File: config.mk
export PLATFORM = asap7
export DESIGN_NAME = ptp_event_parser
export DESIGN_NICKNAME = d
export VERILOG_FILES = /design/src/rtl/ptp_event_parser.sv
export SDC_FILE = /design/constraint.sdc
export NUM_CORES = 1
export LEC_CHECK = 0
export BUFFER_PORTS_ARGS = -buffer_cell BUFx4_ASAP7_75t_R
export CAP_MARGIN = 10
export CORE_MARGIN = 1
export CORE_UTILIZATION = 50
export CORNER = BC
export DETAILED_ROUTE_END_ITERATION = 12
export PLACE_DENSITY = 0.72
export SYNTH_ARGS = -nofsm -noshare
export SYNTH_HDL_FRONTEND = slang
export SYNTH_SLANG_ARGS = --single-unit
File: constraint.sdc
# times in ps, capacitances in fF
create_clock -name clk -period 388 [get_ports clk]
set_input_delay 0 -clock clk [delete_from_list [all_inputs] [get_ports clk]]
set_output_delay 0 -clock clk [all_outputs]
set_load 0.5 [all_outputs]
File: src/rtl/ptp_event_parser.sv
// PTP event parser: walks VLAN tags, matches IPv4/UDP:319 or L2 0x88F7 event
// messages, and queues {is_l2, vlan_n, msgid, seqid, ts} records in a FIFO.
module ptp_event_parser #(
    parameter int unsigned MAX_VLAN   = 2,
    parameter int unsigned TS_W       = 32,
    parameter int unsigned FIFO_DEPTH = 4,
    parameter logic [15:0] EVENT_MASK = 16'h0005,
    parameter bit          L2_EN      = 1'b1,
    parameter bit          TS_AT_SOP  = 1'b1
) (
    input  logic                          clk,
    input  logic                          rst,
    input  logic [31:0]                   ptp_data,
    input  logic                          ptp_valid,
    input  logic                          ptp_sop,
    input  logic                          ptp_eop,
    input  logic [1:0]                    ptp_mod,
    input  logic [TS_W-1:0]               ptp_time,
    output logic                          rec_valid,
    input  logic                          rec_ready,
    output logic [TS_W+23:0]              rec_data,
    output logic [$clog2(FIFO_DEPTH):0]   rec_level,
    output logic                          ptp_found,
    output logic [15:0]                   drop_cnt
);

    localparam int unsigned AW    = $clog2(FIFO_DEPTH);
    localparam int unsigned REC_W = TS_W + 24;
    localparam logic [1:0]  MAXV  = MAX_VLAN[1:0];
    localparam logic [AW:0] FULL  = FIFO_DEPTH[AW:0];

    typedef enum logic [2:0] {
        S_IDLE,
        S_ETH,
        S_IP,
        S_UDP,
        S_PTP_HDR,
        S_PTP_SEQ,
        S_MATCH,
        S_NOMATCH
    } state_t;

    state_t            state_q, state_d;
    logic [4:0]        w_q, w_d;
    logic [1:0]        k_q, k_d;
    logic              l2_q, l2_d;
    logic [3:0]        msg_q, msg_d;
    logic [15:0]       seq_q, seq_d;
    logic [TS_W-1:0]   ts_q, ts_d;
    logic              hit;

    logic [4:0]        kx;
    logic [4:0]        idx_eth;
    logic [4:0]        idx_ip;
    logic [4:0]        idx_udp;
    logic [4:0]        idx_hdr;
    logic [4:0]        idx_seq;
    logic              is_tag;

    logic [AW:0]       wp_q, rp_q;
    logic [REC_W-1:0]  mem_q [FIFO_DEPTH];
    logic              found_q;
    logic [15:0]       drop_q;
    logic              empty;
    logic              full;
    logic              pop;
    logic              push_req;
    logic              push_ok;
    logic              drop;
    logic [TS_W-1:0]   ts_rec;
    logic [REC_W-1:0]  rec_new;

    assign kx      = {3'b000, k_q};
    assign idx_eth = 5'd3 + kx;
    assign idx_ip  = 5'd5 + kx;
    assign idx_udp = 5'd9 + kx;
    assign idx_hdr = 5'd10 + kx;
    assign idx_seq = l2_q ? (5'd11 + kx) : (5'd18 + kx);
    assign is_tag  = (ptp_data[31:16] == 16'h8100) ||
                     (ptp_data[31:16] == 16'h88A8);

    // Parser next state: word position, tag count and captured fields.
    always_comb begin
        state_d = state_q;
        w_d     = w_q;
        k_d     = k_q;
        l2_d    = l2_q;
        msg_d   = msg_q;
        seq_d   = seq_q;
        ts_d    = ts_q;
        hit     = 1'b0;
        if (ptp_valid) begin
            if (ptp_sop) begin
                state_d = ptp_eop ? S_IDLE : S_ETH;
                w_d     = 5'd1;
                k_d     = 2'd0;
                l2_d    = 1'b0;
                msg_d   = 4'h0;
                seq_d   = 16'h0000;
                ts_d    = ptp_time;
            end else begin
                if (w_q != 5'h1F) begin
                    w_d = w_q + 5'd1;
                end
                unique case (state_q)
                    S_ETH: begin
                        if (w_q == idx_eth) begin
                            if (is_tag) begin
                                if (k_q < MAXV) begin
                                    k_d = k_q + 2'd1;
                                end else begin
                                    state_d = S_NOMATCH;
                                end
                            end else if (ptp_data[31:16] == 16'h0800 &&
                                         ptp_data[15:8] == 8'h45) begin
                                state_d = S_IP;
                            end else if (L2_EN &&
                                         ptp_data[31:16] == 16'h88F7 &&
                                         ptp_data[3:0] == 4'h2 &&
                                         EVENT_MASK[ptp_data[11:8]]) begin
                                l2_d    = 1'b1;
                                msg_d   = ptp_data[11:8];
                                state_d = S_PTP_SEQ;
                            end else begin
                                state_d = S_NOMATCH;
                            end
                        end
                    end
                    S_IP: begin
                        if (w_q == idx_ip) begin
                            state_d = (ptp_data[7:0] == 8'h11) ?
                                      S_UDP : S_NOMATCH;
                        end
                    end
                    S_UDP: begin
                        if (w_q == idx_udp) begin
                            state_d = (ptp_data[31:16] == 16'h013F) ?
                                      S_PTP_HDR : S_NOMATCH;
                        end
                    end
                    S_PTP_HDR: begin
                        if (w_q == idx_hdr) begin
                            msg_d   = ptp_data[11:8];
                            state_d = EVENT_MASK[ptp_data[11:8]] ?
                                      S_PTP_SEQ : S_NOMATCH;
                        end
                    end
                    S_PTP_SEQ: begin
                        if (w_q == idx_seq) begin
                            if (!ptp_eop || ptp_mod <= 2'd2) begin
                                seq_d   = ptp_data[31:16];
                                state_d = S_MATCH;
                                hit     = 1'b1;
                            end else begin
                                state_d = S_NOMATCH;
                            end
                        end
                    end
                    S_MATCH: begin
                        hit = 1'b1;
                    end
                    default: begin
                    end
                endcase
                if (ptp_eop) begin
                    state_d = S_IDLE;
                end
            end
        end
    end

    // Parser state register.
    always_ff @(posedge clk) begin
        if (rst) begin
            state_q <= S_IDLE;
            w_q     <= '0;
            k_q     <= '0;
            l2_q    <= 1'b0;
            msg_q   <= '0;
            seq_q   <= '0;
            ts_q    <= '0;
        end else begin
            state_q <= state_d;
            w_q     <= w_d;
            k_q     <= k_d;
            l2_q    <= l2_d;
            msg_q   <= msg_d;
            seq_q   <= seq_d;
            ts_q    <= ts_d;
        end
    end

    assign push_req  = ptp_valid && !ptp_sop && ptp_eop && hit;
    assign ts_rec    = TS_AT_SOP ? ts_q : ptp_time;
    assign rec_new   = {l2_q, k_q, 1'b0, msg_q, seq_d, ts_rec};

    assign rec_level = wp_q - rp_q;
    assign empty     = (rec_level == '0);
    assign full      = (rec_level == FULL);
    assign pop       = !empty && rec_ready;
    assign push_ok   = push_req && (!full || pop);
    assign drop      = push_req && full && !pop;

    // FIFO pointers, found pulse and saturating drop counter.
    always_ff @(posedge clk) begin
        if (rst) begin
            wp_q    <= '0;
            rp_q    <= '0;
            found_q <= 1'b0;
            drop_q  <= '0;
        end else begin
            if (push_ok) begin
                wp_q <= wp_q + 1'b1;
            end
            if (pop) begin
                rp_q <= rp_q + 1'b1;
            end
            found_q <= push_ok;
            if (drop && drop_q != 16'hFFFF) begin
                drop_q <= drop_q + 16'd1;
            end
        end
    end

    // Record storage; contents are only visible through a valid read pointer.
    always_ff @(posedge clk) begin
        if (!rst && push_ok) begin
            mem_q[wp_q[AW-1:0]] <= rec_new;
        end
    end

    assign rec_valid = !empty;
    assign rec_data  = empty ? '0 : mem_q[rp_q[AW-1:0]];
    assign ptp_found = found_q;
    assign drop_cnt  = drop_q;

endmodule

==> key figures, run 1 <==
Outcome
  • Outcome: completed

Yosys
  • Post-synthesis register bit count: 308
  • Syn Area/Cell: 0.129 um^2
  • Synth Instances: ~1700
  • Synthesized Nets: 1798
  • Ys async rst share: 0%
  • Cell Area, Synth: 223 um^2
  • Predominant post-synthesis flop cell: DFFHQNx1
  • Yosys cell types: 40
  • Sequential area share after synthesis: 40.3%
  • Synth Warn #: 1

Die
  • Row count: 77
  • Initial Util: between 50% and 60%
  • IO Count: 149
  • Full die area: approximately 530 um^2
  • Die extent in x: 23.1 um
  • Core box area: 438 um^2
  • Die Height: 23.1 um

Route
  • Residual DRC: 0
  • Via density: 7.22
  • DR vias: 16100
  • Routed wire length: 4680 um
  • WL per Instance: between 2 and 2.5 um
  • Drt pass-1 iters: 4
  • Antenna-violating nets left: 0
  • Initial DRC Count: 370

Place
  • Inst Count DP: between 1500 and 2000
  • Placer Congestion: 0.544
  • DP HPWL: around 2900 um
  • I/O Buffers: around 150

CTS
  • Cts repair resizes: 0
  • Clock Path Buffers: 3
  • Sink Count: 308
  • Clock Pin Slew Worst Setup and Hold Paths: 12 ps
  • CTS buffer count: 37
  • CTS tree: built
  • H-tree Lvls: 2
  • Root Buffer: BUFx4
  • Skew-Pair Late Insertion Delay: 73 ps

Min path
  • Hold Crit Depth: 7
  • Class of the worst hold path: in2reg

Worst setup path
  • Crit path DAT: 432 ps
  • Worst setup EP type: flip-flop
  • CP Max Fanout: 52
  • Crit path kind: reg2reg
  • CP Launch Type: flip-flop
  • Req. time, crit path: 445 ps
  • Worst reg-to-reg path cell count: 10

Power
  • P_leak: 0.181 uW
  • P per Cell Area: 12600 nW/um^2
  • Worst VDD drop: slightly above 6 mV

Cells and area
  • NumNets Final: 2122
  • Ant. Diodes: 0
  • Final Non-Filler Cells: between 2000 and 2500
  • Share of layout cells above drive strength 1: 49.8%
  • Synth-to-Final Area Change: 16.6%

Timing
  • Hold Vio Cnt, Final: 0
  • Worst-Margin Slew: 171 ps
  • Worst Skew: 5.85 ps
  • Tmin final: 375 ps
  • Setup violators final: 0
  • TNS Setup: 0 ps
  • Max-slew violation count: 0
  • Tcrit/Tclk final: 96.7%
  • Worst slew margin: 46.7%
  • RSZ-0062 raised after global routing: no
  • Peak Freq: 2670 MHz

Global route
  • Total gr overflow: 0
  • First-pass GRT wire length: 7420 um
  • Largest net degree at the start of global routing: 57
  • Number of global-route vias before repair: 14900
  • Gr usage total: 10.5%

Job
  • Max cap viols: 0
layout make-up:
cell class	count	area [um^2]
Sequential cell	308	89.8
Multi-Input combinational cell	1075	111
Tie cell	1	0.0437
Tap cell	154	4.49
Timing Repair Buffer	450	38.4
Clock buffer	60	8.37
Clock inverter	1	0.0729
Fill cell	2215	178
Inverter	176	7.70
per-layer routing:
| layer | up-vias | wire (um) | track usage [%] |
|---|---|---|---|
| M5 | 0 | 112 | 2.12 |
| M2 | 8756 | 1880 | 25.0 |
| M1 | 6381 | - | - |
| M3 | 792 | 2270 | 21.5 |
| M4 | 134 | 416 | 2.50 |
| M6 | 0 | 0 | 0 |
| M7 | - | 0 | 0 |
state kept, by name, indices dropped and copies added (netlist names), named ones only:
| signal | cells |
|---|---|
| drop_cnt | 16 |
| ptp_found | 1 |
| msg_q | 4 |
| l2_q | 1 |
| seq_q | 16 |
| rp_q | 3 |
| w_q | 5 |
| state_q | 3 |
| wp_q | 3 |
| mem_q | 220 |
| ts_q | 32 |
| k_q | 2 |
logic make-up after synthesis:
group | share of synthesized area (%)
AOI/OAI and AO/OA | 26.3
xor gates and xnor gates | 1.45
adders and majority gates | 0.151
buffers and inverters | 9.96
DFF | 40.3
other | 0.0196
and+or+nand+nor | 21.8
critical path, stage by stage, from the launching register on:
cell	delay, ps
DFFHQNx1	47
INVx1	25
FAx1	23
XNOR2x2	26
XNOR2x2	27
AND4x1	28
OR3x1	34
OR4x2	37
BUFx6f	23
AND2x2	36
AOI21x1	10
worst paths after layout:
| path | from | to | slack (ps) |
|---|---|---|---|
| max | wp_q[1] | mem_q[0][4] | 13 |
| min | ptp_data[28] | mem_q[3][44] | 5 |
| max reg2reg | wp_q[1] | mem_q[0][4] | 13 |
| min reg2reg | drop_cnt[15] | drop_cnt[15] | 40 |
cell usage after synthesis (6+ instances only):
library cell  instances  area (um^2)
AND2x2              175         15.3
AND4x1               10         1.02
OR2x2                11        0.962
NAND2x1             235         20.6
INVx1               176         7.70
BUFx4f                6        0.700
BUFx2               110         8.02
OR4x1                23         2.35
OR3x1                25         2.19
OAI22x1              16         2.33
AND3x1               21         1.84
BUFx6f               25         3.65
OR5x1                10         1.17
OA21x2              150         15.3
DFFHQNx1            308         89.8
OAI21x1              12         1.40
AND5x1               12         1.40
AO21x1               17         1.49
NOR2x1               14         1.22
AOI21x1             153         17.8
XNOR2x2              13         2.08
OA211x2             152         17.7
BUFx3                24         2.10
XOR2x2                6        0.962
per-stage QoR:
| step | util, % | power (uW) | cell area, um^2 | setup slack [ps] | hold WS, ps |
|---|---|---|---|---|---|
| floorplan | - | 1890 | 223 | 83.9 | 3.66 |
| global placement | 52.9 | 2330 | 231 | 49.5 | 23.7 |
| detailed placement | 52.9 | 2330 | 231 | 40.9 | 24.3 |
| CTS | 59.3 | 3300 | 260 | 22.7 | 0.100 |
| global route | 59.3 | 3380 | 260 | 9.52 | 0.550 |
| finish | 59.3 | 3280 | 260 | 13.0 | 4.78 |
cells in the final DEF, fill, tap and decap left out, types with 2 or more instances in the layout:
| master | synthesis | layout |
|---|---|---|
| BUFx3 | 24 | 19 |
| XNOR2x2 | 13 | 13 |
| OAI22x1 | 16 | 16 |
| AND5x1 | 12 | 12 |
| AO31x2 | 2 | 2 |
| OA211x2 | 152 | 152 |
| AOI221x1 | 2 | 2 |
| XOR2x2 | 6 | 6 |
| BUFx4f | 6 | 5 |
| OR5x1 | 10 | 10 |
| OR2x2 | 11 | 11 |
| OA31x2 | 2 | 2 |
| NOR3x1 | 2 | 2 |
| OAI21x1 | 12 | 12 |
| OR4x1 | 23 | 19 |
| AND2x2 | 175 | 175 |
| AND4x1 | 10 | 10 |
| BUFx4 | 0 | 152 |
| DFFHQNx1 | 308 | 307 |
| AO21x1 | 17 | 17 |
| BUFx6f | 25 | 14 |
| NAND2x1 | 235 | 234 |
| OR4x2 | 0 | 4 |
| NOR2x1 | 14 | 14 |
| OA21x2 | 150 | 150 |
| AND3x1 | 21 | 21 |
| BUFx2 | 110 | 285 |
| INVx1 | 176 | 176 |
| AO32x1 | 2 | 2 |
| OR3x1 | 25 | 25 |
| BUFx8 | 0 | 34 |
| AOI21x1 | 153 | 153 |
what timing repair did:
| action | 4_1_cts | 5_1_grt |
|---|---|---|
| hold endpoints to repair | 140 | 0 |
| setup buffers | 0 | 0 |
| hold buffers | 270 | 0 |
power by group:
group          internal [uW]  switching (uW)  total, uW
Sequential              1220            42.2       1260
Combinational            701             370       1070
Clock                    523             422        945
(Power assumes the default switching activity.)
==> run 2: changes to the inputs <==
--- a/config.mk
+++ b/config.mk
@@ -11,7 +11,7 @@
 export CORE_UTILIZATION = 50
 export CORNER = BC
 export DETAILED_ROUTE_END_ITERATION = 12
-export PLACE_DENSITY = 0.72
+export PLACE_DENSITY = 0.71
 export SYNTH_ARGS = -nofsm -noshare
 export SYNTH_HDL_FRONTEND = slang
 export SYNTH_SLANG_ARGS = --single-unit
==> constraint.sdc (replaced) <==
# times in ps, capacitances in fF
create_clock -name clk -period 415 [get_ports clk]
set_input_delay 83 -clock clk [delete_from_list [all_inputs] [get_ports clk]]
set_output_delay 83 -clock clk [all_outputs]
set_load 0.5 [all_outputs]
==> key figures, run 2 (same netlist as run 1, synthesis figures left out) <==
Outcome
  • Outcome: completed

Cells and area
  • Ant. Diodes: 0 (unchanged)
  • Leading cell type in the layout, fill and taps excluded: DFFHQNx1
  • Commonest cells after routing, fill and taps aside: DFFHQNx1 (306), NAND2x1 (234), AND2x2 (175)
  • Share of layout cells above drive strength 1: 43.0% (-6.8 points)
  • Max reg flops: 220 (unchanged)
  • NumNets Final: 1862 (-12%)
  • Synth-to-Final Area Change: 8.95%
  • Final core utilization: 55.4% (-3.9 points)
  • Final Non-Filler Cells: 1970 (-11%)

CTS
  • Sink Count: 308 (unchanged)
  • CTS tree: built
  • Skew-Pair Late Insertion Delay: 73 ps (about the same)
  • Root Buffer: BUFx4
  • Hold buffer count at CTS: 0 (-100%)
  • CTS buffer count: 37 (unchanged)
  • Clock Pin Slew Worst Setup and Hold Paths: 12 ps (about the same)
  • H-tree Lvls: 2 (unchanged)
  • Clock Path Buffers: 3 (unchanged)

Worst setup path
  • Reg-to-reg setup timing slack: 59 ps (+46 ps)
  • Crit path DAT: 327 ps (-105 ps)
  • Crit path from: rp_q[0]
  • FF-to-FF End: mem_q[0][6]
  • CP Launch Type: flip-flop
  • CP Max Fanout: 29 (-44%)
  • Worst setup path endpoint: rec_data[55]
  • Worst setup EP type: output port
  • Critical R2R Launch: w_q[0]
  • Crit path kind: reg2out
  • Req. time, crit path: 332 ps (-113 ps)
  • Worst reg-to-reg path cell count: 8 (-2)

Place
  • Placer Congestion: 0.543 (-0.20%)
  • I/O Buffers: 147 (unchanged)
  • DP HPWL: 3010 um (+3.6%)
  • Pre-CTS setup slack: 61.8 ps (+20.9 ps)
  • Inst Count DP: 1901 (+0.37%)

Route
  • DR vias: 14800 (-7.9%)
  • Routed wire length: 4470 um (-4.4%)
  • Residual DRC: 0 (unchanged)
  • Via density: 7.51 (+4.1%)
  • WL per Instance: 2.27 um (+7.9%)
  • Drt pass-1 iters: 4 (unchanged)
  • Initial DRC Count: 258 (-30%)
  • Antenna-violating nets left: 0 (unchanged)

Job
  • Max cap viols: 0 (unchanged)

Timing
  • Tmin final: 410 ps
  • Tcrit/Tclk final: 98.8%
  • Setup violators final: 0 (unchanged)
  • RSZ-0062 raised after global routing: yes
  • Max-slew violation count: 0 (unchanged)
  • Peak Freq: about 2400 MHz
  • Fin worst setup slack: 5.14 ps (-7.82 ps)
  • Worst hold slack: 31.8 ps (+27.0 ps)
  • Worst slew margin: 55.5% (+8.8 points)
  • Worst-Margin Slew: 142 ps (-28.2 ps)
  • Hold Vio Cnt, Final: 0 (unchanged)
  • Worst Skew: 4.63 ps (-1.23 ps)

Die
  • Initial Util: 50.8% (unchanged)
  • Die extent in x: 23.1 um (unchanged)
  • Die Height: 23.1 um (unchanged)
  • Full die area: 534 um^2 (unchanged)
  • Core box area: 438 um^2 (unchanged)
  • IO Count: 149 (unchanged)
  • Row count: 77 (unchanged)

Global route
  • Largest net degree at the start of global routing: 80 (+40%)
  • Total gr overflow: 0 (unchanged)
  • Number of global-route vias before repair: 13600 (-8.8%)
  • First-pass GRT wire length: 6980 um (-6.0%)
  • Gr usage total: 9.98% (-0.55 points)

Power
  • P_leak: 0.172 uW (-5.0%)
  • P per Cell Area: 12800 nW/um^2 (+1.1%)
  • Worst VDD drop: 5.86 mV (-3.0%)
  • Post-layout power: 3100 uW (-5.5%)

Min path
  • Class of the worst hold path: in2reg
run 2: metal layers:
| layer | up-vias | GRT usage [%] | part of all wire [%] | wire (um) |
|---|---|---|---|---|
| M7 | - | 0 | 0 | 0 |
| M6 | 0 | 0 | 0 | 0 |
| M5 | 0 | 1.61 | 2.1 | 92 |
| M4 | 107 | 3.01 | 9.7 | 435 |
| M3 | 738 | 19.7 | 47 | 2110 |
| M2 | 8089 | 24.3 | 41 | 1830 |
| M1 | 5867 | - | - | - |
run 2: cell type report:
class                      instances  area (um^2)
clock buffer                      66         9.48
fill                            2273          195
inverter                         176         7.73
multi-input combinational       1075          111
sequential                       308         89.9
tap                              154         4.49
tie                                1       0.0437
timing repair buffer             190         20.2
run 2: worst min-delay path by stage:
stage / startpoint / to / slack (ps) / cells after the start
6_report: rst / drop_cnt[15] / 32 / 2
5_1_grt: rst / drop_cnt[15] / 27 / 2
3_3_place_gp: drop_cnt[15] / drop_cnt[15] / 39 / 1
2_1_floorplan: drop_cnt[15] / drop_cnt[15] / 38 / 1
4_1_cts: rst / drop_cnt[15] / 28 / 2
3_5_place_dp: drop_cnt[15] / drop_cnt[15] / 39 / 1
run 2: power by group:
part / switching (uW) / total (uW) / internal [uW] / leakage, uW
logic: 346 / 963 / 616 / 0.122
registers: 34.5 / 1180 / 1140 / 0.0418
clock network: 401 / 959 / 558 / 0.00789
run 2: critical path, stage by stage, from the launching register on:
cell      delay, ps
DFFHQNx1         47
INVx2            11
NAND2x1          10
FAx1             19
XNOR2x2          25
XNOR2x2          27
OR3x2            29
BUFx12           21
OA21x2           26
BUFx4            19
run 2: through the flow:
step           area, um^2  TNS, ps
4_1_cts               242        0
6_report              243        0
3_3_place_gp          233        0
5_1_grt               243     -158
3_5_place_dp          233        0
2_1_floorplan         223        0
run 2: timing repair:
item                       CTS  global route
resized for setup            2             7
pin swaps                    0             3
setup buffers                0             2
cloned                       0             1
setup endpoints to repair   24            50
==> run 3: changes to the inputs <==
--- a/config.mk
+++ b/config.mk
@@ -10,8 +10,9 @@
 export CORE_MARGIN = 1
 export CORE_UTILIZATION = 50
 export CORNER = BC
+export CTS_CLUSTER_SIZE = 28
 export DETAILED_ROUTE_END_ITERATION = 12
-export PLACE_DENSITY = 0.71
+export PLACE_DENSITY = 0.74
 export SYNTH_ARGS = -nofsm -noshare
 export SYNTH_HDL_FRONTEND = slang
 export SYNTH_SLANG_ARGS = --single-unit
==> key figures, run 3 (same netlist as run 1, synthesis figures left out) <==
Outcome
  • Outcome: completed

CTS
  • H-tree Lvls: 2 (unchanged)
  • Clock Path Buffers: 3 (unchanged)
  • CTS buffer count: 37 (unchanged)
  • CTS tree: built
  • Root Buffer: BUFx4
  • Clock Pin Slew Worst Setup and Hold Paths: 12 ps (about the same)
  • Hold buffer count at CTS: 0 (unchanged)
  • Sink Count: 308 (unchanged)
  • Skew-Pair Late Insertion Delay: 72 ps (about the same)

Cells and area
  • Synth-to-Final Area Change: 7.55%
  • Max reg flops: 220 (unchanged)
  • NumNets Final: 1854 (-0.43%)
  • Leading cell type in the layout, fill and taps excluded: DFFHQNx1
  • Commonest cells after routing, fill and taps aside: DFFHQNx1 (307), NAND2x1 (234), INVx1 (175), AND2x2 (175), AOI21x1 (153)
  • Share of layout cells above drive strength 1: 42.1% (-0.80 points)
  • Ant. Diodes: 0 (unchanged)

Worst setup path
  • Crit path from: rp_q[0]
  • CP Launch Type: flip-flop
  • FF-to-FF End: mem_q[1][7]
  • Worst setup path endpoint: rec_data[54]
  • Crit path DAT: 321 ps (-6 ps)
  • Crit path kind: reg2out
  • Worst reg-to-reg path cell count: 11 (+3)
  • Critical R2R Launch: rp_q[0]
  • Reg-to-reg setup timing slack: 55 ps (-4 ps)
  • CP Max Fanout: 38 (+31%)
  • Worst setup EP type: output port
  • Req. time, crit path: 332 ps (about the same)

Power
  • P_leak: 0.168 uW (-2.3%)
  • Worst VDD drop: 6.31 mV (+7.7%)
  • P per Cell Area: 12300 nW/um^2 (-3.5%)

Place
  • I/O Buffers: 147 (unchanged)
  • DP HPWL: 2910 um (-3.3%)
  • Placer Congestion: 0.551 (+1.4%)

Timing
  • RSZ-0062 raised after global routing: no
  • Hold Vio Cnt, Final: 0 (unchanged)
  • Worst Skew: 5.15 ps (+0.524 ps)
  • Worst slew margin: 30.4% (-25 points)
  • Setup violators final: 0 (unchanged)
  • Max-slew violation count: 0 (unchanged)
  • Worst-Margin Slew: 223 ps (+80.3 ps)
  • Worst hold slack: 31.3 ps (-0.488 ps)
  • Tmin final: 404 ps (-5.67 ps)
  • TNS Setup: 0 ps (unchanged)
  • Tcrit/Tclk final: 97.4% (-1.4 points)
  • Peak Freq: 2470 MHz (+1.4%)

Route
  • Antenna-violating nets left: 0 (unchanged)
  • Initial DRC Count: 279 (+8.1%)
  • Drt pass-1 iters: 4 (unchanged)
  • Via density: 7.51 (about the same)
  • WL per Instance: 2.26 um (-0.49%)
  • Routed wire length: 4410 um (-1.5%)
  • Residual DRC: 0 (unchanged)
  • DR vias: 14600 (-1.1%)

Global route
  • M2 usage: 24.2% (-0.11 points)
  • First-pass GRT wire length: 6880 um (-1.3%)
  • GR Util M3: 19.4% (-0.36 points)
  • Global routing's busiest layer: M2
  • Gr usage total: 9.86% (-0.12 points)
  • Largest net degree at the start of global routing: 88 (+10%)
  • Number of global-route vias before repair: 13400 (-1.4%)
  • Total gr overflow: 0 (unchanged)
  • GR Layer Usage M4: 2.82% (-0.19 points)

Die
  • Initial Util: 50.8% (unchanged)
  • Die Height: 23.1 um (unchanged)
  • Full die area: 534 um^2 (unchanged)
  • Die extent in x: 23.1 um (unchanged)
  • Row count: 77 (unchanged)
  • Core box area: 438 um^2 (unchanged)
  • IO Count: 149 (unchanged)

Min path
  • Class of the worst hold path: in2reg

Job
  • Max cap viols: 0 (unchanged)
run 3: cell types whose count changed in the layout (fill, tap and decap cells not counted), sizes merged:
cell,before,now
BUF,256,236
run 3: what timing repair did:
action | in CTS | in global routing
setup buffers | 0 | 1
setup endpoints to repair | 37 | 37
gates resized for setup | 3 | 2
gates cloned | 0 | 0
run 3: worst min-delay path by stage:
| stage | startpoint | to | slack, ps | cells past startpoint |
|---|---|---|---|---|
| 3_5_place_dp | drop_cnt[15] | drop_cnt[15] | 39 | 1 |
| 3_3_place_gp | drop_cnt[15] | drop_cnt[15] | 39 | 1 |
| 6_report | rst | drop_cnt[10] | 31 | 2 |
| 4_1_cts | rst | drop_cnt[13] | 27 | 2 |
| 5_1_grt | rst | drop_cnt[13] | 26 | 2 |
| 2_1_floorplan | drop_cnt[15] | drop_cnt[15] | 38 | 1 |
run 3: per-layer routing:
metal	vias up	part of all wire, %	wire, um
M1	5839	-	-
M7	-	0	0
M2	7983	41	1830
M3	713	47	2080
M6	0	0	0
M5	0	2.1	94
M4	106	9.2	406
run 3: critical path, cell delays in order (launching register included):
cell	delay, ps
DFFHQNx1	47
INVx1	14
NAND2x1	15
FAx1	16
XNOR2x2	25
XNOR2x2	27
OR3x1	26
BUFx6f	22
OA21x2	25
BUFx4	18
run 3: stage by stage:
stage / power (uW) / utilization (%) / area, um^2 / worst slack [ps] / instances
final: 2950 / 54.7 / 239 / 10.8 / 1950
after global routing: 3040 / 54.7 / 239 / 0.674 / 1950
after CTS: 2970 / 54.6 / 239 / 2.45 / 1949
after detailed placement: 2160 / 52.9 / 232 / 62.3 / 1895
after global placement: 2160 / 52.9 / 232 / 68.4 / 1895
after floorplan: 1770 / - / 223 / 106 / 1725
run 3: final cells by class:
type	count	area [um^2]
fillers	2213	198
multi-input cells	1075	111
flip-flops and latches	308	89.8
repair buffers	182	18.9
clock buffers	54	7.73
inverters	176	7.71
well taps	154	4.49
tie cells	1	0.0437
run 3: power by group:
group	internal (uW)	switching [uW]	leakage, uW
Clock	453	386	0.00639
Combinational	601	338	0.120
Sequential	1140	31.0	0.0418
Total	2200	755	0.168
